`src/rtl/button_conditioner.sv`:
```
// button_conditioner
//   Turns the raw BUTTON pad into a debounced level, single-cycle press and
//   release strobes and an 8-bit press counter. Define
//   BUTTON_CONDITIONER_LONGPRESS_EN to add long-press and auto-repeat
//   strobes; without it long_pulse and repeat_pulse are tied low.
//
//   state        | meaning
//   IDLE         | released and stable
//   PRESS_WAIT   | pressed level seen, counting toward acceptance
//   HELD         | press accepted, level stable
//   RELEASE_WAIT | released level seen while held, counting toward acceptance
module button_conditioner #(
  parameter int unsigned DEBOUNCE_CYCLES = 240000,
  parameter int unsigned LONG_CYCLES     = 12000000,
  parameter int unsigned REPEAT_CYCLES   = 2400000,
  parameter int unsigned CNT_W           = 24,
  parameter bit          BTN_ACTIVE_LOW  = 1'b1
) (
  input  logic       clk,
  input  logic       rst,
  input  logic       btn_in,
  output logic       btn_level,
  output logic       press_pulse,
  output logic       release_pulse,
  output logic [7:0] press_count,
  output logic       long_pulse,
  output logic       repeat_pulse
);

  typedef enum logic [1:0] {
    IDLE,
    PRESS_WAIT,
    HELD,
    RELEASE_WAIT
  } state_t;

  localparam logic [CNT_W-1:0] DEB_LAST = CNT_W'(DEBOUNCE_CYCLES - 1);

  logic             sync1_q, sync2_q;
  logic             pressed;
  state_t           state_q, state_d;
  logic [CNT_W-1:0] dcnt_q, dcnt_d;
  logic             level_q, level_d;
  logic             press_q, press_d;
  logic             release_q, release_d;
  logic [7:0]       count_q, count_d;

  // Two-flop synchronizer; both flops reset to the released pin level so a
  // button held through reset produces an ordinary debounced press.
  always_ff @(posedge clk or posedge rst) begin
    if (rst) begin
      sync1_q <= BTN_ACTIVE_LOW;
      sync2_q <= BTN_ACTIVE_LOW;
    end else begin
      sync1_q <= btn_in;
      sync2_q <= sync1_q;
    end
  end

  assign pressed = sync2_q ^ BTN_ACTIVE_LOW;

  // Debounce state, counter, level, strobes and press counter registers.
  always_ff @(posedge clk or posedge rst) begin
    if (rst) begin
      state_q   <= IDLE;
      dcnt_q    <= '0;
      level_q   <= 1'b0;
      press_q   <= 1'b0;
      release_q <= 1'b0;
      count_q   <= 8'd0;
    end else begin
      state_q   <= state_d;
      dcnt_q    <= dcnt_d;
      level_q   <= level_d;
      press_q   <= press_d;
      release_q <= release_d;
      count_q   <= count_d;
    end
  end

  // Debounce next-state: a new level must persist for DEBOUNCE_CYCLES
  // counts in the wait state; any reversal aborts silently.
  always_comb begin
    state_d   = state_q;
    dcnt_d    = dcnt_q;
    level_d   = level_q;
    press_d   = 1'b0;
    release_d = 1'b0;
    count_d   = count_q;
    case (state_q)
      IDLE: begin
        if (pressed) begin
          state_d = PRESS_WAIT;
          dcnt_d  = '0;
        end
      end
      PRESS_WAIT: begin
        if (!pressed) begin
          state_d = IDLE;
        end else if (dcnt_q == DEB_LAST) begin
          state_d = HELD;
          press_d = 1'b1;
          level_d = 1'b1;
          count_d = count_q + 8'd1;
        end else begin
          dcnt_d = dcnt_q + CNT_W'(1);
        end
      end
      HELD: begin
        if (!pressed) begin
          state_d = RELEASE_WAIT;
          dcnt_d  = '0;
        end
      end
      RELEASE_WAIT: begin
        if (pressed) begin
          state_d = HELD;
        end else if (dcnt_q == DEB_LAST) begin
          state_d   = IDLE;
          release_d = 1'b1;
          level_d   = 1'b0;
        end else begin
          dcnt_d = dcnt_q + CNT_W'(1);
        end
      end
      default: state_d = IDLE;
    endcase
  end

  assign btn_level     = level_q;
  assign press_pulse   = press_q;
  assign release_pulse = release_q;
  assign press_count   = count_q;

`ifdef BUTTON_CONDITIONER_LONGPRESS_EN
  localparam logic [CNT_W-1:0] LONG_LAST = CNT_W'(LONG_CYCLES - 1);
  localparam logic [CNT_W-1:0] REP_LAST  = CNT_W'(REPEAT_CYCLES - 1);

  logic             in_hold;
  logic [CNT_W-1:0] hcnt_q, hcnt_d;
  logic [CNT_W-1:0] rcnt_q, rcnt_d;
  logic             armed_q, armed_d;
  logic             long_q, long_d;
  logic             repeat_q, repeat_d;

  assign in_hold = (state_q == HELD) || (state_q == RELEASE_WAIT);

  // Hold-time, repeat-interval and arm registers.
  always_ff @(posedge clk or posedge rst) begin
    if (rst) begin
      hcnt_q   <= '0;
      rcnt_q   <= '0;
      armed_q  <= 1'b0;
      long_q   <= 1'b0;
      repeat_q <= 1'b0;
    end else begin
      hcnt_q   <= hcnt_d;
      rcnt_q   <= rcnt_d;
      armed_q  <= armed_d;
      long_q   <= long_d;
      repeat_q <= repeat_d;
    end
  end

  // Long-press fires once per press; the arm guard also keeps a saturated
  // hold counter from re-triggering it. Release acceptance wins over repeat.
  always_comb begin
    hcnt_d   = hcnt_q;
    rcnt_d   = rcnt_q;
    armed_d  = armed_q;
    long_d   = 1'b0;
    repeat_d = 1'b0;
    if (press_d) begin
      hcnt_d = '0;
    end else if (in_hold && (hcnt_q != {CNT_W{1'b1}})) begin
      hcnt_d = hcnt_q + CNT_W'(1);
    end
    if (release_d) begin
      armed_d = 1'b0;
      rcnt_d  = '0;
    end else if ((state_q == HELD) && (hcnt_q == LONG_LAST) && !armed_q) begin
      long_d  = 1'b1;
      armed_d = 1'b1;
      rcnt_d  = '0;
    end else if (armed_q && in_hold) begin
      if (rcnt_q == REP_LAST) begin
        repeat_d = 1'b1;
        rcnt_d   = '0;
      end else begin
        rcnt_d = rcnt_q + CNT_W'(1);
      end
    end
  end

  assign long_pulse   = long_q;
  assign repeat_pulse = repeat_q;
`else
  assign long_pulse   = 1'b0;
  assign repeat_pulse = 1'b0;
`endif

endmodule

```
`config.mk`:
```
export PLATFORM = ihp-sg13g2
export DESIGN_NAME = button_conditioner
export DESIGN_NICKNAME = d
export VERILOG_FILES = /design/src/rtl/button_conditioner.sv
export SDC_FILE = /design/constraint.sdc
export NUM_CORES = 1
export LEC_CHECK = 0
export BUFFER_PORTS_ARGS = -buffer_cell sg13g2_buf_2
export CORE_ASPECT_RATIO = 0.9
export CORE_MARGIN = 20
export CORE_UTILIZATION = 54
export CTS_CLUSTER_SIZE = 7
export DETAILED_ROUTE_END_ITERATION = 8
export PLACE_DENSITY = 0.85
export SYNTH_ARGS = -nofsm -noshare
export SYNTH_HDL_FRONTEND = slang
export SYNTH_SLANG_ARGS = --single-unit
```
`constraint.sdc`:
```
create_clock -name clk -period 1.1 [get_ports clk]
set_input_delay 0.275 -clock clk [delete_from_list [all_inputs] [get_ports clk]]
set_output_delay 0.275 -clock clk [all_outputs]
set_load 0.005 [all_outputs]
```
==> flow_summary.ini <==
[final_layout]
mostFrequentLayoutCell = buf_1
fin_nets = 382
final_cell_mix = 86 x buf_1, 36 x buf_2, 29 x dfrbpq_1, 28 x nand3_1
fin_util = 0.7843
fin_cells = 383
final_cell_area_sq_um = 5351
antenna_cells = 0
drive_gt1_frac = 0.2298
syn2layout_area_growth_pct = 34.60

[sta]
hold_violations = 0
max_slew_margin = 0.8931
finalSetupViolCount = 37
whs_ps = 148.3
rsz0062_at_grt = true
min_period_ps = 1294
drv_fanout = 0
report.final.slew_viol_count = 0
min_period_over_period = 1.176
setup_ws_ps = -193.7
clock.fmax_mhz = 773.0
tns_ps = -4858
finalClockSkew_ps = 6.007
worst_pin_slew_ps = 268.0

[global_routing]
grt_first_pass_wirelength_microns = 14440
grt_pass1_vias = 2273
grt.overflow.total = 0
grt_max_degree = 9
grt_usage = 0.08243
antenna_found_initial = 0

[worst_setup_path]
cp-end-kind = flip-flop
arrival_ps = 1410
crit_top_cell = buf_2
critPathKind = reg -> reg
r2r_cells = 8
crit_path_max_incr_delay_ps = 200
path_buf_inv = 3
r2r-start = dcnt_q[0]$_DFFE_PP0P_
worst_setup_path_start_kind = flip-flop
slowest_stage = dfrbpq_2
timing.rr.end = dcnt_q[0]$_DFFE_PP0P_
r2r_slack_ps = -190
crit_chain = buf_2 > and4_1 > and2_2 > nand4_1 > buf_2 > nand2_2 > inv_4 > mux2_1
crit_fanout = 8
required_ps = 1220
critPathTopFamily = simple AND/OR/NAND/NOR gates

[min_path]
min_path_cells = 2
hp-class = in -> reg
min_to = sync1_q$_DFF_PP1_
min-delay-start = btn_in

[yosys]
synth_flop_cell = dfrbpq_1
yosysTopAreaCell = dfrbpq_1
seq_area_frac_synth = 0.4806
synth_area_per_cell_sq_um = 15.90
synth_area_leaders = dfrbpq_1 48%, nand3_1 6.4%, nand4_1 4.4%
syn_inst = 250
yosysWarnings = 1
synth_area_sq_um = 3975
synth_top_area_share = 0.4806
ys_seq_elements = 39
synth.distinct_cells = 32

[clocking]
cts_root_buffer = buf_4
cts_made_buffers = 9
cts.reportedPaths.clkPinSlew_ps = 50
postCtsHoldBufs = 0
cts_tree = built
htree_levels = 3
cts_max_path_buffers = 2
clk-insertion-delay-late_ps = 230
clock_sinks = 39

[detailed_routing]
wl_metal3_microns = 3964
vias = 2430
wl_metal2_microns = 4864
wl_per_cell_microns = 25.36
drtIter0Drc = 173
wl_microns = 9711
viasPerCell = 6.345
drc = 0
dr.pass1.iters = 4
drtAntennaViolNets = 0
wl_metal4_microns = 882

[die]
die_area_sq_um = 15830
chipWidth_microns = 130.4
rows = 20
fp.dieH_microns = 121.4
ioPinCount = 16
start_util = 0.5827
tap_cells = 0
core-area_sq_um = 6822

[place]
gp_congestion = 0.4975
dpl_cell_area_sq_um = 4806
dp.cells = 351
portBuffers = 13
dpl.hpwl_microns = 6413

[pwr]
power.leakage_nw = 132.1
swShare = 0.1695
ir_drop_mv = 5.779
power_frac_clock = 0.243
power_frac_seq = 0.691
power.density_nw_per_um2 = 542.7
intPower_mw = 2.412
power_frac_comb = 0.066
p_switching_mw = 0.4923

[outcome]
status = finished, violations left
violations = setup timing

[job]
drv_cap = 0
==> area by class of cell <==
| class | instances | area (sq um) |
|---|---|---|
| clock buffer | 14 | 166.9 |
| sequential | 39 | 1929 |
| timing repair buffer | 129 | 1179 |
| fill | 265 | 1471 |
| clock inverter | 1 | 5.443 |
| inverter | 18 | 105.2 |
| tie | 2 | 14.52 |
| multi-input combinational | 180 | 1950 |
==> metrics by stage <==
stage	worst slack [ps]	total power, mW
6_report	-193.7	2.904
2_1_floorplan	-51.43	2.122
5_1_grt	-290.3	2.997
3_3_place_gp	-132.7	2.195
4_1_cts	-110.6	2.890
3_5_place_dp	-208.5	2.205
==> per-layer routing <==
metal,global-route usage,share of wire,vias up
Metal3,0.1204,0.41,154
Metal5,0,0,-
Metal4,0.002184,0.091,0
Metal1,-,-,1188
Metal2,0.2237,0.50,1088
==> power groups by stage <==
| stage | clock, mW | sequential (mW) | combinational [mW] |
|---|---|---|---|
| floorplan | 0 | 2.04 | 0.0847 |
| global placement | 0 | 2.02 | 0.171 |
| detailed placement | 0 | 2.03 | 0.178 |
| CTS | 0.702 | 2.00 | 0.185 |
| global route | 0.777 | 2.01 | 0.211 |
| finish | 0.706 | 2.01 | 0.191 |
==> kinds of logic after synthesis <==
family / after synthesis / synth area share
other: 1 / 0.001826
DFF: 39 / 0.4806
AOI/OAI and AO/OA: 33 / 0.08396
muxes: 6 / 0.02739
buffers and inverters: 30 / 0.05021
and+or+nand+nor: 131 / 0.3195
xor gates and xnor gates: 10 / 0.03651
==> Yosys cell counts, types with 4 or more instances <==
master	number
dfrbpq_1	39
nand3_1	28
nor2_1	18
inv_1	17
o21ai_1	17
nand2_1	16
nand4_1	16
nor3_1	13
buf_1	8
a21o_1	7
and2_1	7
nor4_1	7
a21oi_1	6
mux2_1	6
and4_1	5
nand2b_1	5
xnor2_1	5
xor2_1	5
or4_1	4
==> what timing repair did <==
item,CTS,global route
gates resized for setup,25,23
pin swaps,20,20
setup buffers,15,7
endpoints found under the setup margin,36,37
==> registers in the layout (all words and copies together), names as in the netlist <==
signal,cells
state_q,2
btn_level,1
press_pulse,1
sync1_q,1
release_pulse,1
dcnt_q,24
sync2_q,1
press_count,8
==> worst max-delay path by stage <==
stage | from | end | slack (ps) | cells past startpoint
2_1_floorplan | dcnt_q[1]$_DFFE_PP0P_ | dcnt_q[23]$_DFFE_PP0P_ | -50 | 6
3_3_place_gp | dcnt_q[15]$_DFFE_PP0P_ | btn_level$_DFFE_PP0P_ | -130 | 7
3_5_place_dp | dcnt_q[15]$_DFFE_PP0P_ | btn_level$_DFFE_PP0P_ | -210 | 7
4_1_cts | dcnt_q[0]$_DFFE_PP0P_ | dcnt_q[1]$_DFFE_PP0P_ | -110 | 8
5_1_grt | dcnt_q[0]$_DFFE_PP0P_ | dcnt_q[0]$_DFFE_PP0P_ | -290 | 8
6_report | dcnt_q[0]$_DFFE_PP0P_ | dcnt_q[0]$_DFFE_PP0P_ | -190 | 8
Note: power is estimated with default switching activity, not from simulation.
